Note: the PDK is modified. The flow below ran on ASAP7 with modified .lib files, in which the cells' delays, pin capacitances and power were randomly rescaled. The results are therefore not those of the original ASAP7. The other PDK files (.lef, .gds, wire RC) are unchanged.

**config.mk**
```make
export PLATFORM = asap7
export DESIGN_NAME = otter_wb_queue_flat
export DESIGN_NICKNAME = d
export VERILOG_FILES = /design/src/rtl/otter_wb_queue_pkg.sv /design/src/rtl/otter_wb_queue_if.sv /design/src/rtl/otter_wb_queue_fifo.sv /design/src/rtl/otter_wb_queue.sv /design/src/flat_wrapper.sv
export SDC_FILE = /design/constraint.sdc
export NUM_CORES = 1
export LEC_CHECK = 0
export BUFFER_PORTS_ARGS = -buffer_cell BUFx2_ASAP7_75t_R
export CAP_MARGIN = 10
export CELL_PAD_IN_SITES_DETAIL_PLACEMENT = 0
export CELL_PAD_IN_SITES_GLOBAL_PLACEMENT = 1
export CORE_ASPECT_RATIO = 1.5
export CORE_MARGIN = 1.5
export CORE_UTILIZATION = 45
export CORNER = TC
export CTS_CLUSTER_DIAMETER = 10
export DETAILED_ROUTE_END_ITERATION = 6
export PLACE_DENSITY = 0.79
export REMOVE_ABC_BUFFERS = 1
export SLEW_MARGIN = 20
export SYNTH_ARGS = -nofsm -noshare
export SYNTH_HDL_FRONTEND = slang
export SYNTH_SLANG_ARGS = --single-unit
export TC_NLDM_LIB_FILES = /design/modified/asap7sc7p5t_AO_RVT_TT_nldm_211120.lib /design/modified/asap7sc7p5t_INVBUF_RVT_TT_nldm_220122.lib /design/modified/asap7sc7p5t_OA_RVT_TT_nldm_211120.lib /design/modified/asap7sc7p5t_SIMPLE_RVT_TT_nldm_211120.lib /design/modified/asap7sc7p5t_SEQ_RVT_TT_nldm_220123.lib
```
**constraint.sdc**
```tcl
# times in ps, capacitances in fF
create_clock -name CLK -period 678 [get_ports CLK]
set_input_delay 135.6 -clock CLK [delete_from_list [all_inputs] [get_ports CLK]]
set_output_delay 135.6 -clock CLK [all_outputs]
set_load 5 [all_outputs]
```
**src/rtl/otter_wb_queue_pkg.sv**
```systemverilog
// Shared types and widths for the OTTER register-file writeback queue.
// Optional forwarding port: OTTER_WBQ_FORWARD_EN.
package otter_wb_pkg;

  localparam int REG_ADDR_W = 5;
  localparam int XLEN       = 32;
  localparam int NUM_REGS   = 32;

  typedef struct packed {
    logic [REG_ADDR_W-1:0] dest;
    logic [XLEN-1:0]       data;
  } wb_entry_t;

  // x0 is never tracked, so its bit is always left clear
  function automatic logic [NUM_REGS-1:0] reg_onehot(input logic [REG_ADDR_W-1:0] r);
    logic [NUM_REGS-1:0] v;
    v = '0;
    if (r != '0) v[r] = 1'b1;
    return v;
  endfunction

endpackage

```
**src/rtl/otter_wb_queue_if.sv**
```systemverilog
// Producer / register-file side bundle of the writeback queue.
// FWD_* signals exist only when OTTER_WBQ_FORWARD_EN is defined.
interface otter_wb_queue_if #(parameter int DEPTH = 4);
  import otter_wb_pkg::*;

  localparam int CNT_W = $clog2(DEPTH) + 1;

  logic                  ALU_VALID;
  logic [REG_ADDR_W-1:0] ALU_DEST;
  logic [XLEN-1:0]       ALU_DATA;
  logic                  ALU_READY;
  logic                  MEM_VALID;
  logic [REG_ADDR_W-1:0] MEM_DEST;
  logic [XLEN-1:0]       MEM_DATA;
  logic                  MEM_READY;
  logic                  WB_HOLD;
  logic [REG_ADDR_W-1:0] WB_DEST_REG;
  logic [XLEN-1:0]       WB_DIN;
  logic                  WB_WRITE_ENABLE;
  logic [NUM_REGS-1:0]   PENDING;
  logic [CNT_W-1:0]      COUNT;
`ifdef OTTER_WBQ_FORWARD_EN
  logic [REG_ADDR_W-1:0] FWD_REG;
  logic                  FWD_HIT;
  logic [XLEN-1:0]       FWD_DATA;

  modport master (
    output ALU_VALID, ALU_DEST, ALU_DATA, MEM_VALID, MEM_DEST, MEM_DATA, WB_HOLD, FWD_REG,
    input  ALU_READY, MEM_READY, WB_DEST_REG, WB_DIN, WB_WRITE_ENABLE, PENDING, COUNT,
           FWD_HIT, FWD_DATA
  );
  modport slave (
    input  ALU_VALID, ALU_DEST, ALU_DATA, MEM_VALID, MEM_DEST, MEM_DATA, WB_HOLD, FWD_REG,
    output ALU_READY, MEM_READY, WB_DEST_REG, WB_DIN, WB_WRITE_ENABLE, PENDING, COUNT,
           FWD_HIT, FWD_DATA
  );
`else
  modport master (
    output ALU_VALID, ALU_DEST, ALU_DATA, MEM_VALID, MEM_DEST, MEM_DATA, WB_HOLD,
    input  ALU_READY, MEM_READY, WB_DEST_REG, WB_DIN, WB_WRITE_ENABLE, PENDING, COUNT
  );
  modport slave (
    input  ALU_VALID, ALU_DEST, ALU_DATA, MEM_VALID, MEM_DEST, MEM_DATA, WB_HOLD,
    output ALU_READY, MEM_READY, WB_DEST_REG, WB_DIN, WB_WRITE_ENABLE, PENDING, COUNT
  );
`endif

endinterface

```
**src/rtl/otter_wb_queue_fifo.sv**
```systemverilog
// In-order DEPTH-entry FIFO of writeback entries.
// Entries are exposed oldest-first (ent[0] is the head) with a matching valid vector.
module otter_wb_fifo
  import otter_wb_pkg::*;
#(
  parameter int DEPTH = 4,
  localparam int PTR_W = $clog2(DEPTH),
  localparam int CNT_W = PTR_W + 1
) (
  input  logic                   clk,
  input  logic                   rst,
  input  logic                   push,
  input  wb_entry_t              push_entry,
  input  logic                   pop,
  output wb_entry_t [DEPTH-1:0]  ent,
  output logic      [DEPTH-1:0]  ent_valid,
  output logic                   full,
  output logic                   empty,
  output logic      [CNT_W-1:0]  count
);

  wb_entry_t        mem [DEPTH];
  logic [PTR_W-1:0] head;
  logic [PTR_W-1:0] tail;
  logic [CNT_W-1:0] cnt;
  logic             push_ok;
  logic             pop_ok;

  assign full    = (cnt == CNT_W'(DEPTH));
  assign empty   = (cnt == '0);
  assign count   = cnt;
  assign push_ok = push && !full;
  assign pop_ok  = pop && !empty;

  always_ff @(posedge clk or posedge rst) begin
    if (rst) begin
      head <= '0;
      tail <= '0;
      cnt  <= '0;
    end else begin
      if (push_ok) tail <= tail + 1'b1;
      if (pop_ok)  head <= head + 1'b1;
      case ({push_ok, pop_ok})
        2'b10:   cnt <= cnt + 1'b1;
        2'b01:   cnt <= cnt - 1'b1;
        default: cnt <= cnt;
      endcase
    end
  end

  // Storage needs no reset: nothing is visible unless counted valid
  always_ff @(posedge clk) begin
    if (push_ok) mem[tail] <= push_entry;
  end

  for (genvar k = 0; k < DEPTH; k++) begin : g_age
    assign ent[k]       = mem[head + PTR_W'(k)];
    assign ent_valid[k] = (CNT_W'(k) < cnt);
  end

endmodule

```
**src/rtl/otter_wb_queue.sv**
```systemverilog
// Writeback queue for the OTTER register file: ALU/MEM arbitration, x0 drop, pending scoreboard.
// Optional youngest-entry forwarding when OTTER_WBQ_FORWARD_EN is defined.
module otter_wb_queue
  import otter_wb_pkg::*;
#(
  parameter int DEPTH = 4
) (
  input  logic           CLK,
  input  logic           RST,
  otter_wb_queue_if.slave wb
);

  localparam int CNT_W = $clog2(DEPTH) + 1;

  wb_entry_t [DEPTH-1:0] ent;
  logic      [DEPTH-1:0] ent_valid;
  wb_entry_t             push_entry;
  logic [CNT_W-1:0]      count;
  logic                  full;
  logic                  empty;
  logic                  alu_nz;
  logic                  mem_nz;
  logic                  alu_take;
  logic                  mem_take;
  logic                  pop;
  logic [NUM_REGS-1:0]   pending;

  assign alu_nz = (wb.ALU_DEST != '0);
  assign mem_nz = (wb.MEM_DEST != '0);

  // READY looks only at the registered full flag; x0 requests are always swallowed
  assign wb.ALU_READY = !full || !alu_nz;
  assign wb.MEM_READY = !mem_nz || (!full && !(wb.ALU_VALID && alu_nz));

  assign alu_take = wb.ALU_VALID && alu_nz && !full;
  assign mem_take = wb.MEM_VALID && mem_nz && !full && !(wb.ALU_VALID && alu_nz);
  assign pop      = !empty && !wb.WB_HOLD;

  always_comb begin
    push_entry = '{dest: wb.MEM_DEST, data: wb.MEM_DATA};
    if (alu_take) push_entry = '{dest: wb.ALU_DEST, data: wb.ALU_DATA};
  end

  otter_wb_fifo #(.DEPTH(DEPTH)) u_fifo (
    .clk        (CLK),
    .rst        (RST),
    .push       (alu_take || mem_take),
    .push_entry (push_entry),
    .pop        (pop),
    .ent        (ent),
    .ent_valid  (ent_valid),
    .full       (full),
    .empty      (empty),
    .count      (count)
  );

  assign wb.WB_WRITE_ENABLE = pop;
  assign wb.WB_DEST_REG     = empty ? '0 : ent[0].dest;
  assign wb.WB_DIN          = empty ? '0 : ent[0].data;
  assign wb.COUNT           = count;

  always_comb begin
    pending = '0;
    for (int k = 0; k < DEPTH; k++) begin
      if (ent_valid[k]) pending = pending | reg_onehot(ent[k].dest);
    end
  end
  assign wb.PENDING = pending;

`ifdef OTTER_WBQ_FORWARD_EN
  logic            fwd_hit;
  logic [XLEN-1:0] fwd_data;

  // Scan oldest to youngest so the last match (youngest) wins
  always_comb begin
    fwd_hit  = 1'b0;
    fwd_data = '0;
    if (wb.FWD_REG != '0) begin
      for (int k = 0; k < DEPTH; k++) begin
        if (ent_valid[k] && (ent[k].dest == wb.FWD_REG)) begin
          fwd_hit  = 1'b1;
          fwd_data = ent[k].data;
        end
      end
    end
  end
  assign wb.FWD_HIT  = fwd_hit;
  assign wb.FWD_DATA = fwd_data;
`endif

endmodule

```
**src/flat_wrapper.sv**
```systemverilog
// flat-port wrapper written by rule: the top's interface ports become plain ports
module otter_wb_queue_flat import otter_wb_pkg::*;
#(
  parameter int DEPTH = 4
)
  (CLK, RST, wb_ALU_VALID, wb_ALU_DEST, wb_ALU_DATA, wb_MEM_VALID, wb_MEM_DEST, wb_MEM_DATA, wb_WB_HOLD, wb_ALU_READY, wb_MEM_READY, wb_WB_DEST_REG, wb_WB_DIN, wb_WB_WRITE_ENABLE, wb_PENDING, wb_COUNT);
  otter_wb_queue_if #(.DEPTH(DEPTH)) wb_i ();
  input  logic CLK;
  input  logic RST;
  input wire logic [$bits(wb_i.ALU_VALID)-1:0] wb_ALU_VALID;
  input wire logic [$bits(wb_i.ALU_DEST)-1:0] wb_ALU_DEST;
  input wire logic [$bits(wb_i.ALU_DATA)-1:0] wb_ALU_DATA;
  input wire logic [$bits(wb_i.MEM_VALID)-1:0] wb_MEM_VALID;
  input wire logic [$bits(wb_i.MEM_DEST)-1:0] wb_MEM_DEST;
  input wire logic [$bits(wb_i.MEM_DATA)-1:0] wb_MEM_DATA;
  input wire logic [$bits(wb_i.WB_HOLD)-1:0] wb_WB_HOLD;
  output wire logic [$bits(wb_i.ALU_READY)-1:0] wb_ALU_READY;
  output wire logic [$bits(wb_i.MEM_READY)-1:0] wb_MEM_READY;
  output wire logic [$bits(wb_i.WB_DEST_REG)-1:0] wb_WB_DEST_REG;
  output wire logic [$bits(wb_i.WB_DIN)-1:0] wb_WB_DIN;
  output wire logic [$bits(wb_i.WB_WRITE_ENABLE)-1:0] wb_WB_WRITE_ENABLE;
  output wire logic [$bits(wb_i.PENDING)-1:0] wb_PENDING;
  output wire logic [$bits(wb_i.COUNT)-1:0] wb_COUNT;
  assign wb_i.ALU_VALID = wb_ALU_VALID;
  assign wb_i.ALU_DEST = wb_ALU_DEST;
  assign wb_i.ALU_DATA = wb_ALU_DATA;
  assign wb_i.MEM_VALID = wb_MEM_VALID;
  assign wb_i.MEM_DEST = wb_MEM_DEST;
  assign wb_i.MEM_DATA = wb_MEM_DATA;
  assign wb_i.WB_HOLD = wb_WB_HOLD;
  assign wb_ALU_READY = wb_i.ALU_READY;
  assign wb_MEM_READY = wb_i.MEM_READY;
  assign wb_WB_DEST_REG = wb_i.WB_DEST_REG;
  assign wb_WB_DIN = wb_i.WB_DIN;
  assign wb_WB_WRITE_ENABLE = wb_i.WB_WRITE_ENABLE;
  assign wb_PENDING = wb_i.PENDING;
  assign wb_COUNT = wb_i.COUNT;
  otter_wb_queue #(.DEPTH(DEPTH)) u_core (.CLK(CLK), .RST(RST), .wb(wb_i));
endmodule
```
**asap7_excerpts/config.mk**
```make
# From asap7/config.mk (excerpt)
# A value set with ?= is a default, which the design's own settings replace.
export DONT_USE_CELLS          = *x1p*_ASAP7* *xp*_ASAP7*
export DONT_USE_CELLS          += SDF* ICG*
export PLACE_DENSITY ?= 0.60
export MIN_ROUTING_LAYER       ?= M2
export MIN_CLK_ROUTING_LAYER   ?= M4
export MAX_ROUTING_LAYER       ?= M7
```
**asap7_excerpts/tech.lef**
```lef
# From asap7/lef/asap7_tech_1x_201209.lef (excerpt)
LAYER M2
  TYPE ROUTING ;
  DIRECTION HORIZONTAL ;
  WIDTH 0.018 ;
  PITCH 0.045 0.036 ;
END M2
LAYER M3
  TYPE ROUTING ;
  DIRECTION VERTICAL ;
  PITCH 0.036 ;
  WIDTH 0.018 ;
END M3
LAYER M4
  TYPE ROUTING ;
  DIRECTION HORIZONTAL ;
  PITCH 0.048 ;
  WIDTH 0.024 ;
END M4
LAYER M5
  TYPE ROUTING ;
  DIRECTION VERTICAL ;
  PITCH 0.048 ;
  WIDTH 0.024 ;
END M5
LAYER M6
  TYPE ROUTING ;
  DIRECTION HORIZONTAL ;
  PITCH 0.064 ;
  WIDTH 0.032 ;
END M6
LAYER M7
  TYPE ROUTING ;
  DIRECTION VERTICAL ;
  PITCH 0.064 ;
  WIDTH 0.032 ;
  TYPE ROUTING ;
  DIRECTION VERTICAL ;
END M7
# From asap7/lef/asap7sc7p5t_28_R_1x_220121a.lef (excerpt)
SITE asap7sc7p5t
  CLASS CORE ;
  SIZE 0.054 BY 0.270 ;
END asap7sc7p5t
```
**asap7_excerpts/setRC.tcl**
```tcl
# From asap7/setRC.tcl (excerpt)
# Resistance in kohm and capacitance in fF, per um of wire. Final timing uses extracted values instead.
set_layer_rc -layer M2 -resistance 4.62311E-02 -capacitance 1.84542E-01
set_layer_rc -layer M3 -resistance 3.63251E-02 -capacitance 1.53955E-01
set_layer_rc -layer M4 -resistance 2.03083E-02 -capacitance 1.89434E-01
set_layer_rc -layer M5 -resistance 1.93005E-02 -capacitance 1.71593E-01
set_layer_rc -layer M6 -resistance 1.18619E-02 -capacitance 1.76146E-01
set_layer_rc -layer M7 -resistance 1.25311E-02 -capacitance 1.47030E-01
set_wire_rc -signal -resistance 3.23151E-02 -capacitance 1.73323E-01
set_wire_rc -clock -resistance 5.13971E-02 -capacitance 1.44549E-01
```
**asap7_excerpts/modified/cells.lib**
```liberty
/* Modified .lib (not the original ASAP7 values) */
/* An excerpt, not the whole library; the values are the modified ones that the flow read. It holds,
   for a selection of cell families, the type with the most total area after synthesis of the first
   run. It also covers part of the worst setup path after layout of the first run. Delay tables are
   given for some arcs of that path, cut to the rows and columns near its slews and loads. Where
   several tables fit an arc's edges, the slowest sets its delay; tables that set no delay on this
   path are left out. The other tables are samples, cut to their first index points. All files have
   the units and conditions of the first. Everything else is left out. */
/* /design/modified/asap7sc7p5t_AO_RVT_TT_nldm_211120.lib (modified) */
library (asap7sc7p5t_AO_RVT_TT_nldm_211120) {
  delay_model : table_lookup;
  capacitive_load_unit (1,ff);
  leakage_power_unit : "1pW";
  time_unit : "1ps";
  voltage_unit : "1V";
  nom_voltage : 0.7;
  lu_table_template (delay_template_7x7_x1) {
    variable_1 : input_net_transition;
    variable_2 : total_output_net_capacitance;
  }
  cell (AO221x1_ASAP7_75t_R) {
    area : 0.1458;
    pin (Y) {
      direction : output;
      function : "(A1 * A2) + (B1 * B2) + (C)";
      timing () {
        related_pin : "A2";
        timing_sense : positive_unate;
        timing_type : combinational;
        when : "(A1 * !B1 * !B2 * !C)";
        cell_rise (delay_template_7x7_x1) {
          index_1 ("5, 10, 20");
          index_2 ("0.72, 1.44");
          values ( \
            "14.8698, 16.9647", \
            "15.5407, 17.6465", \
            "16.8299, 18.9385" \
          );
        }
      }
    }
    pin (A1) {
      direction : input;
      capacitance : 0.457753;
      rise_capacitance : 0.450973;
      fall_capacitance : 0.457753;
    }
    pin (A2) {
      direction : input;
      capacitance : 0.424478;
      rise_capacitance : 0.42233;
      fall_capacitance : 0.424478;
    }
    pin (B1) {
      direction : input;
      capacitance : 0.502301;
      rise_capacitance : 0.502116;
      fall_capacitance : 0.502301;
    }
    pin (B2) {
      direction : input;
      capacitance : 0.470405;
      rise_capacitance : 0.470405;
      fall_capacitance : 0.465023;
    }
    pin (C) {
      direction : input;
      capacitance : 0.467208;
      rise_capacitance : 0.460994;
      fall_capacitance : 0.467208;
    }
  }
  cell (AOI21x1_ASAP7_75t_R) {
    area : 0.11664;
    leakage_power () {
      value : 162.508;
    }
    pin (Y) {
      direction : output;
      function : "(!A1 * !B) + (!A2 * !B)";
    }
    pin (A1) {
      direction : input;
      capacitance : 1.07914;
      rise_capacitance : 1.06587;
      fall_capacitance : 1.07914;
    }
    pin (A2) {
      direction : input;
      capacitance : 0.93439;
      rise_capacitance : 0.93439;
      fall_capacitance : 0.933591;
    }
    pin (B) {
      direction : input;
      capacitance : 1.10034;
      rise_capacitance : 1.10034;
      fall_capacitance : 1.09843;
    }
  }
}
/* /design/modified/asap7sc7p5t_INVBUF_RVT_TT_nldm_220122.lib (modified) */
library (asap7sc7p5t_INVBUF_RVT_TT_nldm_211120) {
  lu_table_template (delay_template_7x7_x1) {
    variable_1 : input_net_transition;
    variable_2 : total_output_net_capacitance;
  }
  cell (BUFx12_ASAP7_75t_R) {
    area : 0.23328;
    pin (Y) {
      direction : output;
      function : "A";
      timing () {
        related_pin : "A";
        timing_sense : positive_unate;
        timing_type : combinational;
        cell_fall (delay_template_7x7_x1) {
          index_1 ("20, 40, 80");
          index_2 ("11.52, 23.04, 46.08");
          values ( \
            "23.6459, 26.9996, 32.643", \
            "28.9593, 32.296, 37.9289", \
            "37.7051, 41.2104, 46.9574" \
          );
        }
      }
    }
    pin (A) {
      direction : input;
      capacitance : 1.11965;
      rise_capacitance : 1.11965;
      fall_capacitance : 1.11939;
    }
  }
  cell (BUFx2_ASAP7_75t_R) {
    area : 0.0729;
    leakage_power () {
      value : 135.062;
    }
    pin (Y) {
      direction : output;
      function : "A";
    }
    pin (A) {
      direction : input;
      capacitance : 0.496879;
      rise_capacitance : 0.496879;
      fall_capacitance : 0.496834;
    }
  }
  cell (INVx1_ASAP7_75t_R) {
    area : 0.04374;
    leakage_power () {
      value : 79.8077;
    }
    pin (Y) {
      direction : output;
      function : "!A";
      timing () {
        related_pin : "A";
        timing_sense : negative_unate;
        timing_type : combinational;
        cell_rise (delay_template_7x7_x1) {
          index_1 ("20, 40, 80");
          index_2 ("0.72, 1.44, 2.88");
          values ( \
            "8.57897, 11.2988, 15.6618", \
            "11.6105, 15.317, 20.8947", \
            "15.602, 20.8112, 28.6681" \
          );
        }
      }
    }
    pin (A) {
      direction : input;
      capacitance : 0.812106;
      rise_capacitance : 0.812106;
      fall_capacitance : 0.811738;
    }
  }
}
/* /design/modified/asap7sc7p5t_OA_RVT_TT_nldm_211120.lib (modified) */
library (asap7sc7p5t_OA_RVT_TT_nldm_211120) {
  lu_table_template (delay_template_7x7_x1) {
    variable_1 : input_net_transition;
    variable_2 : total_output_net_capacitance;
  }
  power_lut_template (power_template_7x7_x1) {
    variable_1 : input_transition_time;
    variable_2 : total_output_net_capacitance;
  }
  cell (OA211x2_ASAP7_75t_R) {
    area : 0.11664;
    pin (Y) {
      direction : output;
      function : "(A1 * B * C) + (A2 * B * C)";
      timing () {
        related_pin : "C";
        timing_sense : positive_unate;
        timing_type : combinational;
        when : "(A1 * A2 * B)";
        cell_fall (delay_template_7x7_x1) {
          index_1 ("10, 20");
          index_2 ("1.44, 2.88, 5.76");
          values ( \
            "23.9617, 26.4904, 30.4832", \
            "26.1045, 28.6304, 32.6047" \
          );
        }
      }
    }
    pin (A1) {
      direction : input;
      capacitance : 0.600353;
      rise_capacitance : 0.594241;
      fall_capacitance : 0.600353;
    }
    pin (A2) {
      direction : input;
      capacitance : 0.635797;
      rise_capacitance : 0.635481;
      fall_capacitance : 0.635797;
    }
    pin (B) {
      direction : input;
      capacitance : 0.484389;
      rise_capacitance : 0.484389;
      fall_capacitance : 0.476685;
    }
    pin (C) {
      direction : input;
      capacitance : 0.497478;
      rise_capacitance : 0.497478;
      fall_capacitance : 0.486903;
    }
  }
  cell (OA21x2_ASAP7_75t_R) {
    area : 0.10206;
    leakage_power () {
      value : 184.935;
    }
    pin (Y) {
      direction : output;
      function : "(A1 * B) + (A2 * B)";
      internal_power () {
        related_pin : "B";
        when : "(!A1 * A2)";
        rise_power (power_template_7x7_x1) {
          index_1 ("5, 10, 20");
          index_2 ("1.44, 2.88");
          values ( \
            "0.211107, 0.221309", \
            "0.206607, 0.216501", \
            "0.201521, 0.206101" \
          );
        }
      }
    }
    pin (A1) {
      direction : input;
      capacitance : 0.682261;
      rise_capacitance : 0.672988;
      fall_capacitance : 0.682261;
    }
    pin (A2) {
      direction : input;
      capacitance : 0.719416;
      rise_capacitance : 0.718227;
      fall_capacitance : 0.719416;
    }
    pin (B) {
      direction : input;
      capacitance : 0.704364;
      rise_capacitance : 0.704364;
      fall_capacitance : 0.695087;
    }
  }
}
/* /design/modified/asap7sc7p5t_SIMPLE_RVT_TT_nldm_211120.lib (modified) */
library (asap7sc7p5t_SIMPLE_RVT_TT_nldm_211120) {
  lu_table_template (delay_template_7x7_x1) {
    variable_1 : input_net_transition;
    variable_2 : total_output_net_capacitance;
  }
  power_lut_template (power_template_7x7_x1) {
    variable_1 : input_transition_time;
    variable_2 : total_output_net_capacitance;
  }
  cell (AND2x2_ASAP7_75t_R) {
    area : 0.08748;
    leakage_power () {
      value : 128.816;
    }
    pin (Y) {
      direction : output;
      function : "(A * B)";
      timing () {
        related_pin : "A";
        timing_sense : positive_unate;
        timing_type : combinational;
        cell_rise (delay_template_7x7_x1) {
          index_1 ("5, 10, 20");
          index_2 ("1.44, 2.88");
          values ( \
            "12.3616, 14.6411", \
            "13.1322, 15.4048", \
            "14.6008, 16.8694" \
          );
        }
      }
    }
    pin (A) {
      direction : input;
      capacitance : 0.526825;
      rise_capacitance : 0.526825;
      fall_capacitance : 0.512412;
    }
    pin (B) {
      direction : input;
      capacitance : 0.573691;
      rise_capacitance : 0.573367;
      fall_capacitance : 0.573691;
    }
  }
  cell (NAND2x1_ASAP7_75t_R) {
    area : 0.08748;
    leakage_power () {
      value : 80.2872;
    }
    pin (Y) {
      direction : output;
      function : "(!A) + (!B)";
      timing () {
        related_pin : "A";
        timing_sense : negative_unate;
        timing_type : combinational;
        cell_rise (delay_template_7x7_x1) {
          index_1 ("5, 10, 20");
          index_2 ("0.72, 1.44, 2.88");
          values ( \
            "7.26397, 9.33891, 13.386", \
            "8.46475, 10.6078, 14.6413", \
            "11.0255, 13.1281, 17.2117" \
          );
        }
      }
      internal_power () {
        related_pin : "B";
        rise_power (power_template_7x7_x1) {
          index_1 ("5, 10");
          index_2 ("0.72, 1.44");
          values ( \
            "0.205529, 0.213704", \
            "0.197443, 0.203849" \
          );
        }
      }
    }
    pin (A) {
      direction : input;
      capacitance : 1.02979;
      rise_capacitance : 1.02979;
      fall_capacitance : 0.99213;
    }
    pin (B) {
      direction : input;
      capacitance : 1.02994;
      rise_capacitance : 1.0284;
      fall_capacitance : 1.02994;
    }
  }
  cell (NOR2x1_ASAP7_75t_R) {
    area : 0.08748;
    leakage_power () {
      value : 85.3453;
    }
    pin (Y) {
      direction : output;
      function : "(!A * !B)";
      timing () {
        related_pin : "A";
        timing_sense : negative_unate;
        timing_type : combinational;
        cell_rise (delay_template_7x7_x1) {
          index_1 ("5, 10");
          index_2 ("0.72, 1.44");
          values ( \
            "7.12204, 9.27502", \
            "8.27587, 10.4459" \
          );
        }
      }
    }
    pin (A) {
      direction : input;
      capacitance : 0.941278;
      rise_capacitance : 0.905918;
      fall_capacitance : 0.941278;
    }
    pin (B) {
      direction : input;
      capacitance : 0.956149;
      rise_capacitance : 0.956149;
      fall_capacitance : 0.953827;
    }
  }
  cell (OR2x2_ASAP7_75t_R) {
    area : 0.08748;
    leakage_power () {
      value : 144.179;
    }
    pin (Y) {
      direction : output;
      function : "(A) + (B)";
      timing () {
        related_pin : "B";
        timing_sense : positive_unate;
        timing_type : combinational;
        cell_fall (delay_template_7x7_x1) {
          index_1 ("10, 20");
          index_2 ("1.44, 2.88, 5.76");
          values ( \
            "19.038, 21.7428, 26.2414", \
            "21.5841, 24.2894, 28.7918" \
          );
        }
      }
    }
    pin (A) {
      direction : input;
      capacitance : 0.694202;
      rise_capacitance : 0.678777;
      fall_capacitance : 0.694202;
    }
    pin (B) {
      direction : input;
      capacitance : 0.713447;
      rise_capacitance : 0.713447;
      fall_capacitance : 0.711796;
    }
  }
  cell (TIEHIx1_ASAP7_75t_R) {
    area : 0.04374;
    leakage_power () {
      value : 0.657625;
    }
    pin (H) {
      direction : output;
      function : "1";
    }
  }
  cell (XNOR2x2_ASAP7_75t_R) {
    area : 0.16038;
    leakage_power () {
      value : 175.037;
    }
    pin (Y) {
      direction : output;
      function : "(A * B) + (!A * !B)";
      timing () {
        related_pin : "A";
        timing_sense : positive_unate;
        timing_type : combinational;
        when : "B";
        cell_rise (delay_template_7x7_x1) {
          index_1 ("5, 10, 20");
          index_2 ("1.44, 2.88, 5.76");
          values ( \
            "14.3002, 16.7136, 20.8581", \
            "15.0542, 17.4673, 21.6126", \
            "16.5223, 18.9274, 23.0573" \
          );
        }
      }
    }
    pin (A) {
      direction : input;
      capacitance : 1.16719;
      rise_capacitance : 1.16207;
      fall_capacitance : 1.16719;
    }
    pin (B) {
      direction : input;
      capacitance : 1.12842;
      rise_capacitance : 1.12842;
      fall_capacitance : 1.00292;
    }
  }
}
/* /design/modified/asap7sc7p5t_SEQ_RVT_TT_nldm_220123.lib (modified) */
library (asap7sc7p5t_SEQ_RVT_TT_nldm_220123) {
  lu_table_template (delay_template_7x7) {
    variable_1 : input_net_transition;
    variable_2 : total_output_net_capacitance;
  }
  power_lut_template (passive_power_template_7x1) {
    variable_1 : input_transition_time;
  }
  cell (DFFASRHQNx1_ASAP7_75t_R) {
    area : 0.37908;
    pin (QN) {
      direction : output;
      function : "IQN";
      timing () {
        related_pin : "CLK";
        timing_sense : non_unate;
        timing_type : rising_edge;
        cell_rise (delay_template_7x7) {
          index_1 ("5, 10");
          index_2 ("0.72, 1.44");
          values ( \
            "31.2845, 34.4483", \
            "32.3365, 35.4993" \
          );
        }
      }
    }
    pin (CLK) {
      direction : input;
      capacitance : 0.499931;
      rise_capacitance : 0.499931;
      fall_capacitance : 0.497984;
    }
    pin (D) {
      direction : input;
      capacitance : 0.606613;
      rise_capacitance : 0.606613;
      fall_capacitance : 0.603455;
    }
    pin (RESETN) {
      direction : input;
      capacitance : 0.798973;
      rise_capacitance : 0.798973;
      fall_capacitance : 0.79631;
    }
    pin (SETN) {
      direction : input;
      capacitance : 1.16581;
      rise_capacitance : 1.16342;
      fall_capacitance : 1.16581;
    }
    ff (IQN,IQNN) {
      clear : "!SETN";
      clocked_on : "CLK";
      next_state : "!D";
      preset : "!RESETN";
    }
  }
  cell (DFFHQNx1_ASAP7_75t_R) {
    area : 0.2916;
    leakage_power () {
      value : 197.574;
    }
    pin (QN) {
      direction : output;
      function : "IQN";
    }
    pin (CLK) {
      direction : input;
      capacitance : 0.512715;
      rise_capacitance : 0.512424;
      fall_capacitance : 0.512715;
      internal_power () {
        when : "(!D * !QN)";
        fall_power (passive_power_template_7x1) {
          index_1 ("5, 10");
          values ( \
            "0.447593, 0.444916" \
          );
        }
      }
    }
    pin (D) {
      direction : input;
      capacitance : 0.603528;
      rise_capacitance : 0.603528;
      fall_capacitance : 0.600162;
    }
    ff (IQN,IQNN) {
      clocked_on : "CLK";
      next_state : "!D";
    }
  }
}
```
The following results are with the modified .lib, not the original.
== Cells and area after synthesis of the first run, for the excerpt's cell types ==
Cells by type
  DFFHQNx1: number 148, area of all instances 43.157 um^2
  NAND2x1: number 174, area of all instances 15.222 um^2
  OA21x2: number 131, area of all instances 13.370 um^2
  AOI21x1: number 112, area of all instances 13.064 um^2
  OA211x2: number 97, area of all instances 11.314 um^2
  AND2x2: number 123, area of all instances 10.760 um^2
  INVx1: number 95, area of all instances 4.155 um^2
  BUFx2: number 53, area of all instances 3.864 um^2
  DFFASRHQNx1: number 7, area of all instances 2.654 um^2
  OR2x2: number 23, area of all instances 2.012 um^2
  NOR2x1: number 17, area of all instances 1.487 um^2
  AO221x1: number 10, area of all instances 1.458 um^2
  XNOR2x2: number 7, area of all instances 1.123 um^2
  TIEHIx1: number 1, area of all instances 0.044 um^2
  other types (17): number 151, area of all instances 16.723 um^2
  total: number 1149, area of all instances 140.405 um^2

== Worst setup path after layout of the first run, arc by arc ==
Extracted parasitics: loads include the wires, and delays are computed at the effective capacitance, not at the whole load.
Start of the path
  path kind: register to output
  launch clock arrival: 54.3 ps
Arc by arc
  DFFASRHQNx1: timing arc CLK->QN, transitions rise->rise, wire delay to the input 0.0 ps, input transition 8.9 ps, output load 0.60 fF, cell delay 31.6 ps
  BUFx3: timing arc A->Y, transitions rise->rise, wire delay to the input 0.0 ps, input transition 10.6 ps, output load 43.92 fF, cell delay 41.5 ps
  INVx1: timing arc A->Y, transitions rise->fall, wire delay to the input 21.6 ps, input transition 127.5 ps, output load 6.10 fF, cell delay 42.5 ps
  BUFx12: timing arc A->Y, transitions fall->fall, wire delay to the input 1.8 ps, input transition 53.1 ps, output load 15.88 fF, cell delay 30.3 ps
  BUFx12: timing arc A->Y, transitions fall->fall, wire delay to the input 8.7 ps, input transition 31.6 ps, output load 15.33 fF, cell delay 26.3 ps
  OA211x2: timing arc C->Y, transitions fall->fall, wire delay to the input 3.6 ps, input transition 18.5 ps, output load 2.70 fF, cell delay 27.9 ps
  OR2x2: timing arc B->Y, transitions fall->fall, wire delay to the input 0.1 ps, input transition 13.4 ps, output load 1.56 fF, cell delay 20.1 ps
  OR4x1: timing arc D->Y, transitions fall->fall, wire delay to the input 0.1 ps, input transition 9.2 ps, output load 4.73 fF, cell delay 43.1 ps
  INVx1: timing arc A->Y, transitions fall->rise, wire delay to the input 1.0 ps, input transition 35.4 ps, output load 0.49 fF, cell delay 9.8 ps
  AO221x1: timing arc A2->Y, transitions rise->rise, wire delay to the input 0.0 ps, input transition 10.4 ps, output load 0.53 fF, cell delay 15.0 ps
  BUFx2: timing arc A->Y, transitions rise->rise, wire delay to the input 0.0 ps, input transition 6.8 ps, output load 5.28 fF, cell delay 18.9 ps
End of the path
  arrival: 399.2 ps
  data required time: 542.4 ps
  setup slack: 143.2 ps

The following results are with the modified .lib, not the original.
==> results_dict.tcl, run 1 <==
set metrics [dict create \
    synth_cell_types 31 \
    fin_util 0.513 \
    grt_first_pass_wirelength_mm 5.08 \
    drc 0 \
    arrival_ps 399 \
    viasPerCell 7.44 \
    r2r_cells 6 \
    synth_most_common_cell "NAND2x1" \
    die-area_um2 429 \
    final-hold-violation-count 0 \
    min_path_type "flip-flop to flip-flop" \
    grt_pass1_vias 9813 \
    area_growth_syn_to_layout_pct 12.0 \
    core_area_um2 306 \
    clk_pin_slew_ps 9 \
    port_buffers 152 \
    timing.final.max_slew_violations 0 \
    fin_crit_ps 535 \
    yosys_warnings 1 \
    rr_startpoint "u_core.u_fifo.count[1]" \
    cts_resized 0 \
    fin_skew_ps 5.06 \
    path_class "flip-flop to output port" \
    max_freq_mhz 1870 \
    maxCapViolCount 0 \
    seqCellArea_um2 45.8 \
    grt_overflow 0 \
    r2r_slack_ps 326 \
    die_h_um 24.6 \
    crit_path_max_fanout 57 \
    synth_top_cells_by_count "174 x NAND2x1, 148 x DFFHQNx1, 131 x OA21x2, 123 x AND2x2, 112 x AOI21x1" \
    cp-end-kind "output port" \
    synth_area_leader_cell "DFFHQNx1" \
    finalNonFillerCells 1428 \
    worst_pin_slew_ps 235 \
    place_hpwl_mm 2.34 \
    critPathMaxStageDelay_ps 43 \
    ctsHoldBuffers 0 \
    clock_path_buffers 2 \
    ant_nets 0 \
    cts_buffers 17 \
    finalSetupViolations 0 \
    drt_iter0_drc 226 \
    fin_crit_sh 0.789 \
    cp.required_ps 542 \
    seq_area_frac_synth 0.326 \
    initial_core_util 0.458 \
    post_drt_wl_per_cell_um 2.30 \
    syn_inst 1149 \
    relSlewSlack 0.265 \
    ys_seq_elements 155 \
    post-cts-setup-buffers 0 \
    grt_max_degree 76 \
    io_pins 154 \
    async_flop_share 0.0452 \
    cts_root_buffer "BUFx8" \
    layout.nets 1337 \
    critPathLaunch "u_core.u_fifo.head[1]" \
    rows 79 \
    startpoint_type "flip-flop" \
    dp_cells 1393 \
    drt-total-wl_mm 3.29 \
    setup.worst_path.end "wb_PENDING[4]" \
    rsz0062_at_grt "false" \
    track_usage 0.0916 \
    cts_tree "done" \
    n_fill_cell 1720 \
    insertion_delay_ps 55 \
    cp_slowest_cell "OR4x1" \
    vias 10600 \
    synth_area_um2 140 \
    first_pass_iters 4 \
    htreeDepth 4 \
    ys.flop_type "DFFHQNx1" \
    synthTopCellsByArea "DFFHQNx1 31%, NAND2x1 11%, OA21x2 9.5%" \
    antennaDiodeCount 0 \
    path_cells "BUFx3, INVx1, BUFx12, BUFx12, OA211x2, OR2x2, OR4x1, INVx1, AO221x1, BUFx2" \
    multi_input_area_um2 82.6 \
    gp_congestion 0.625 \
    synth.top_cell.area_share 0.307 \
    die_w_um 17.4 \
    avgSynthCellArea_um2 0.122 \
    drive_gt1_frac 0.457 \
    outcome "completed" \
    regToRegEndpoint "u_core.u_fifo.mem[3][26]" \
    cts.sinks 155 \
]
==> worst max-delay path: cells and delay by family (launching register included) <==
family,cells,cell delay [ps]
buffers and inverters,6,169
and+or+nand+nor,2,63
AOI/OAI and AO/OA,2,43
DFF,1,32
==> flip-flops by register name (all words and copies together) (netlist names) <==
signal / count
u_core.u_fifo.tail: 2
u_core.u_fifo.head: 2
u_core.u_fifo.mem: 148
u_core.u_fifo.count: 3
==> final cells by class <==
class	instances	share of cell area
Timing Repair Buffer	165	0.0829
Tap cell	158	0.0293
Sequential cell	155	0.291
Clock buffer	30	0.0425
Tie cell	8	0.00222
Inverter	95	0.0264
Clock inverter	1	0.000371
Multi-Input combinational cell	816	0.525
==> through the flow <==
step                      area, um^2  hold WS, ps  setup slack, ps  setup TNS [ps]
after floorplan                  133         29.8            -33.5            -588
after global placement           149         30.5              165               0
after detailed placement         149         30.7              165               0
after CTS                        156         30.8              105               0
after global routing             157         31.1              133               0
final                            157         30.5              143               0
==> cells by family after synthesis <==
group	count (synthesis)	share of synthesized area
compound gates	413	0.330
xor+xnor	7	0.00800
buf+inv	176	0.0849
flops	155	0.326
other cells	2	0.000623
simple gates	396	0.250
==> layer usage <==
metal / global-route usage / up-vias / routed length, um
M6: 0 / 0 / 0
M4: 0.0276 / 149 / 286
M2: 0.186 / 5691 / 1160
M7: 0 / - / 0
M1: - / 4179 / -
M5: 0.0357 / 0 / 181
M3: 0.195 / 601 / 1660
==> cells in the final DEF, fill, tap and decap left out, types with 3 or more instances in the layout <==
cell type,instances
OR2x2,23
INVx1,95
DFFHQNx1,148
AO22x1,10
AO21x1,15
OR3x1,12
BUFx2,153
NAND2x1,174
BUFx3,8
OA21x2,131
AND3x1,29
OA211x2,97
BUFx16f,18
TIEHIx1,7
NOR2x1,17
OR5x1,3
AND4x1,10
DFFASRHQNx1,7
AND2x2,123
AOI21x1,112
XNOR2x2,7
AO32x1,36
AO221x1,10
BUFx4,6
BUFx4f,6
==> worst min path at each step <==
stage	from	endpoint	depth (start not counted)
finish	u_core.u_fifo.mem[2][26]	u_core.u_fifo.mem[2][26]	1
global route	u_core.u_fifo.mem[2][26]	u_core.u_fifo.mem[2][26]	1
CTS	u_core.u_fifo.mem[2][26]	u_core.u_fifo.mem[2][26]	1
detailed placement	u_core.u_fifo.mem[2][26]	u_core.u_fifo.mem[2][26]	1
global placement	u_core.u_fifo.mem[2][7]	u_core.u_fifo.mem[2][7]	1
floorplan	u_core.u_fifo.mem[2][0]	u_core.u_fifo.mem[2][0]	1
Power of run 1 is left out: the tool's default activity adds up to more than one toggle a clock period on the data nets, which glitch-free logic cannot reach.
==> inputs of run 2 (changes only) <==
--- a/config.mk
+++ b/config.mk
@@ -5,17 +5,18 @@
 export SDC_FILE = /design/constraint.sdc
 export NUM_CORES = 1
 export LEC_CHECK = 0
+export ABC_AREA = 1
 export BUFFER_PORTS_ARGS = -buffer_cell BUFx2_ASAP7_75t_R
 export CAP_MARGIN = 10
 export CELL_PAD_IN_SITES_DETAIL_PLACEMENT = 0
 export CELL_PAD_IN_SITES_GLOBAL_PLACEMENT = 1
 export CORE_ASPECT_RATIO = 1.5
 export CORE_MARGIN = 1.5
-export CORE_UTILIZATION = 45
+export CORE_UTILIZATION = 42
 export CORNER = TC
 export CTS_CLUSTER_DIAMETER = 10
 export DETAILED_ROUTE_END_ITERATION = 6
-export PLACE_DENSITY = 0.79
+export PLACE_DENSITY = 0.77
 export REMOVE_ABC_BUFFERS = 1
 export SLEW_MARGIN = 20
 export SYNTH_ARGS = -nofsm -noshare
==> constraint.sdc (replaced) <==
# times in ps, capacitances in fF
create_clock -name CLK -period 460 [get_ports CLK]
set_input_delay 92 -clock CLK [delete_from_list [all_inputs] [get_ports CLK]]
set_output_delay 92 -clock CLK [all_outputs]
set_load 5 [all_outputs]
The following results are with the modified .lib, not the original.
==> run 2 against run 1 <==
  * Synthesized area is 12% higher
  * Via count grew 8.1%
  * Die area rose by 17%
  * Critical endpoint is now wb_PENDING[5]
  * Synthesized cell count is 9.2% higher
  * Register-to-register slack lost 150 ps
  * Non-clock buffer count is 9 higher
  * Setup slack lost 85 ps
  * Cell count is 8.3% higher
  * Clock skew fell by 0.27 ps
  * Count of clock-buffer cells in the layout decreased by 8
  * Sequential cell count unchanged
  * Routed wire length up 12%
==> results_dict.tcl, run 2 <==
set metrics [dict create \
    avgSynthCellArea_um2 0.125 \
    arrival_ps 310 \
    ant_nets 0 \
    grt_first_pass_wirelength_mm 5.68 \
    cts_root_buffer "BUFx8" \
    final-hold-violation-count 0 \
    relSlewSlack 0.414 \
    place_hpwl_mm 2.66 \
    syn_inst 1255 \
    drc 0 \
    async_flop_share 0.0452 \
    post_drt_wl_per_cell_um 2.38 \
    die_h_um 26.7 \
    gp_congestion 0.588 \
    synth_cell_types 30 \
    die_w_um 18.8 \
    viasPerCell 7.43 \
    worst_pin_slew_ps 187 \
    synth_top_cells_by_count "228 x AOI21x1, 176 x AO21x1, 148 x DFFHQNx1, 119 x NOR2x1, 112 x INVx1" \
    synth_most_common_cell "AOI21x1" \
    min_path_type "flip-flop to flip-flop" \
    rsz0062_at_grt "false" \
    drt-total-wl_mm 3.67 \
    fin_skew_ps 4.80 \
    grt_pass1_vias 10600 \
    top_register "u_core.u_fifo.mem" \
    grt_max_degree 75 \
    max_freq_mhz 2490 \
    htreeDepth 4 \
    seq_area_frac_synth 0.292 \
    finalSetupTns_ps 0 \
    synth_area_leader_cell "DFFHQNx1" \
    rows 87 \
    yosys_warnings 1 \
    port_buffers 152 \
    ys_seq_elements 155 \
    first_pass_iters 4 \
    final_cell_mix "228 x AOI21x1, 176 x AO21x1, 152 x BUFx2, 148 x DFFHQNx1, 119 x NOR2x1" \
    synth_area_um2 157 \
    layout.nets 1439 \
    timing.final.max_slew_violations 0 \
    place_ws_ps 116 \
    track_usage 0.0889 \
    cts_tree "done" \
    vias 11500 \
    r2r_slack_ps 174 \
    crit_path_max_fanout 47 \
    grt_overflow 0 \
    cts_buffers 17 \
    fin_crit_sh 0.874 \
    clk_pin_slew_ps 9 \
    antennaDiodeCount 0 \
    worst_slack_ps 58.0 \
    post-cts-setup-buffers 0 \
    finalSetupViolations 0 \
    drive_gt1_frac 0.244 \
    core_area_um2 370 \
    die-area_um2 501 \
    cp.required_ps 368 \
    initial_core_util 0.424 \
    area_growth_syn_to_layout_pct 10.4 \
    outcome "completed" \
    cts_resized 0 \
    fin_util 0.468 \
    synth.top_cell.area_share 0.275 \
    ys.flop_type "DFFHQNx1" \
    cp-end-kind "output port" \
    path_class "flip-flop to output port" \
    final_common_cell "AOI21x1" \
    fin_crit_ps 402 \
    insertion_delay_ps 55 \
    maxCapViolCount 0 \
    io_pins 154 \
    cts.sinks 155 \
    synthTopCellsByArea "DFFHQNx1 27%, AOI21x1 17%, AO21x1 9.8%" \
    largest_reg_flops 148 \
    drt_iter0_drc 168 \
    clock_path_buffers 2 \
    ctsHoldBuffers 0 \
    startpoint_type "flip-flop" \
]
-- run 2: cell types whose count changed after synthesis, moves of 97 or more --
cell,change
AND2x2,-106
AO21x1,+161
AOI21x1,+116
NAND2x1,-102
NOR2x1,+102
OA211x2,-97
-- run 2: final timing paths --
kind                                          from                        to  cells after the start
max reg2reg                 u_core.u_fifo.count[0]  u_core.u_fifo.mem[1][22]                      6
min reg2reg                u_core.u_fifo.mem[3][6]   u_core.u_fifo.mem[3][6]                      2
min in group asynchronous                      RST    u_core.u_fifo.count[0]                      2
max in group asynchronous                      RST     u_core.u_fifo.head[0]                      2
max                          u_core.u_fifo.head[0]             wb_PENDING[5]                      9
min                        u_core.u_fifo.mem[3][6]   u_core.u_fifo.mem[3][6]                      2
-- run 2: kinds of logic after synthesis --
kind of cell / count (synthesis) / synth area share
AO/OA/AOI/OAI: 628 / 0.455
AND/OR/NAND/NOR: 253 / 0.155
buffers and inverters: 209 / 0.0898
flip-flops: 155 / 0.292
XOR/XNOR: 8 / 0.00817
other: 2 / 0.000557
-- run 2: layer usage --
layer	global-route usage	wire (um)	vias to the layer above
M6	0	0	0
M7	0	0	-
M3	0.187	1860	606
M1	-	-	4513
M5	0.0191	82	0
M4	0.0312	355	83
M2	0.194	1370	6281
-- run 2: stage by stage --
stage | area [um^2] | hold slack, ps | instances
floorplan | 148 | 36.8 | 1167
global placement | 166 | 37.4 | 1515
detailed placement | 166 | 37.7 | 1515
CTS | 173 | 37.8 | 1546
global route | 173 | 38.5 | 1546
finish | 173 | 37.7 | 1546
-- run 2: area by class of cell --
type / instances / area [um^2]
clock buffer: 22 / 6.25
clock inverter: 9 / 0.656
fill: 1940 / 197
inverter: 115 / 5.09
multi-input combinational: 889 / 97.0
sequential: 155 / 45.8
tap: 174 / 5.07
tie: 8 / 0.350
timing repair buffer: 174 / 13.1
-- run 2: worst max-delay path: stages (launching register included) --
cell and delay [ps]:
DFFASRHQNx1 51, BUFx3 51, NOR2x2 19, INVx1 13, NAND2x1 10, OA21x2 17
NOR2x1 35, AOI22x1 17, NAND2x2 10, BUFx2 19
Power of run 2 is left out for the same reason.
==> inputs of run 3 (changes only) <==
--- a/config.mk
+++ b/config.mk
@@ -14,11 +14,11 @@
 export CORE_MARGIN = 1.5
 export CORE_UTILIZATION = 42
 export CORNER = TC
+export CTS_BUF_LIST = BUFx16f_ASAP7_75t_R
 export CTS_CLUSTER_DIAMETER = 10
 export DETAILED_ROUTE_END_ITERATION = 6
 export PLACE_DENSITY = 0.77
 export REMOVE_ABC_BUFFERS = 1
-export SLEW_MARGIN = 20
 export SYNTH_ARGS = -nofsm -noshare
 export SYNTH_HDL_FRONTEND = slang
 export SYNTH_SLANG_ARGS = --single-unit
The following results are with the modified .lib, not the original.
==> run 3 against run 2 <==
  * Critical path depth stayed put
  * Fmax up 3.6%
  * Hold slack about the same
  * Routed wire length fell by 0.19%
  * Core utilization hardly changed
  * Highest routed layer unchanged
  * Non-clock buffer count did not move
  * Clock skew shrank 0.53 ps
==> results_dict.tcl, run 3 (same netlist as run 2, synthesis figures left out) <==
set metrics [dict create \
    gp_congestion 0.588 \
    clock_path_buffers 2 \
    r2r_slack_ps 175 \
    grt_overflow 0 \
    wl_m3_mm 1.86 \
    cts_buffers 17 \
    startpoint_type "flip-flop" \
    drive_gt1_frac 0.242 \
    final-hold-violation-count 0 \
    rows 87 \
    die-area_um2 501 \
    finalSetupTns_ps 0 \
    min_path_type "flip-flop to flip-flop" \
    port_buffers 152 \
    rr_startpoint "u_core.u_fifo.count[0]" \
    cts_root_buffer "BUFx16f" \
    clk_pin_slew_ps 9 \
    drc 0 \
    regToRegEndpoint "u_core.u_fifo.mem[2][9]" \
    relSlewSlack 0.415 \
    die_h_um 26.7 \
    cp_num_buf_inv 3 \
    whs_ps 37.7 \
    path_cells "BUFx3, NOR2x2, INVx1, NAND2x1, OA21x2, NOR2x1, AOI22x1, NAND2x2, BUFx2" \
    cts_tree "done" \
    place_hpwl_mm 2.66 \
    fin_crit_sh 0.844 \
    wl_m2_mm 1.37 \
    dr_wl_m4_um 348 \
    cp.required_ps 368 \
    io_pins 154 \
    final_common_cell "AOI21x1" \
    rsz0062_at_grt "false" \
    timing.final.max_slew_violations 0 \
    crit_path_max_fanout 47 \
    first_pass_iters 4 \
    fin_crit_ps 388 \
    largest_reg_flops 148 \
    insertion_delay_ps 42 \
    viasPerCell 7.41 \
    final_cell_mix "228 x AOI21x1, 176 x AO21x1, 152 x BUFx2, 148 x DFFHQNx1, 119 x NOR2x1" \
    r2r_cells 6 \
    worstHoldStart "u_core.u_fifo.mem[3][6]" \
    post_drt_wl_per_cell_um 2.37 \
    fin_skew_ps 4.27 \
    cp-end-kind "output port" \
    min_to "u_core.u_fifo.mem[3][6]" \
    drt_iter0_drc 168 \
    maxCapViolCount 0 \
    ctsHoldBuffers 0 \
    outcome "completed" \
    finalSetupViolations 0 \
    grt_max_degree 75 \
    die_w_um 18.8 \
    antennaDiodeCount 0 \
    grt_first_pass_wirelength_mm 5.68 \
    hold_path_depth 2 \
    ant_nets 0 \
    max_freq_mhz 2580 \
    core_area_um2 370 \
    arrival_ps 296 \
    cts_resized 0 \
    grt_pass1_vias 10600 \
    fin_util 0.468 \
    area_growth_syn_to_layout_pct 10.4 \
    n_fill_cell 1934 \
    cts.sinks 155 \
    cpLargestDelayFamily "buffers and inverters" \
    cp_slowest_cell "DFFASRHQNx1" \
    top_register "u_core.u_fifo.mem" \
    layout.nets 1439 \
    track_usage 0.0889 \
    worst_pin_slew_ps 187 \
    initial_core_util 0.424 \
    vias 11500 \
    post-cts-setup-buffers 0 \
    path_class "flip-flop to output port" \
    htreeDepth 4 \
    critPathMaxStageDelay_ps 51 \
    drt-total-wl_mm 3.67 \
]
-- run 3: changes by cell type in the layout (fill, tap and decap cells not counted), sizes merged --
cell	change
BUF	-3
INV	+3
-- run 3: worst reg2reg max path: stages, from the launching register on --
cell and delay (ps):
DFFASRHQNx1 50, NAND2x2 15, NOR2x2 12, INVx1 44, NAND2x2 93, OAI21x1 48
AOI21x1 11
-- run 3: layer usage --
layer / global-route usage / up-vias / share of wire
M3: 0.187 / 579 / 0.51
M1: - / 4513 / -
M5: 0.0193 / 0 / 0.023
M6: 0 / 0 / 0
M2: 0.194 / 6270 / 0.37
M7: 0 / - / 0
M4: 0.0312 / 90 / 0.095
-- run 3: worst max-delay path by stage --
| stage | startpoint | endpoint | slack, ps | cells past startpoint |
|---|---|---|---|---|
| after floorplan | u_core.u_fifo.head[0] | wb_PENDING[9] | -155 | 7 |
| after global placement | u_core.u_fifo.head[0] | wb_PENDING[5] | 120 | 9 |
| after detailed placement | u_core.u_fifo.head[0] | wb_PENDING[5] | 116 | 9 |
| after CTS | u_core.u_fifo.head[0] | wb_PENDING[5] | 71 | 9 |
| after global routing | u_core.u_fifo.head[0] | wb_PENDING[5] | 61 | 9 |
| final | u_core.u_fifo.head[0] | wb_PENDING[5] | 72 | 9 |
-- run 3: final cells by class --
type | instances | area, um^2 | area share
tie cells | 8 | 0.350 | 0.00202
clock inverters | 12 | 0.787 | 0.00454
repair buffers | 174 | 13.1 | 0.0757
multi-input cells | 889 | 97.0 | 0.560
inverters | 115 | 5.09 | 0.0294
flip-flops and latches | 155 | 45.8 | 0.264
clock buffers | 19 | 6.09 | 0.0352
well taps | 174 | 5.07 | 0.0293
-- run 3: stage by stage --
stage	cell area, um^2	cells	setup WS, ps
after CTS	173	1546	70.6
final	173	1546	71.9
after global placement	166	1515	120
after global routing	173	1546	61.1
after floorplan	148	1167	-155
after detailed placement	166	1515	116
Power of run 3 is left out for the same reason.
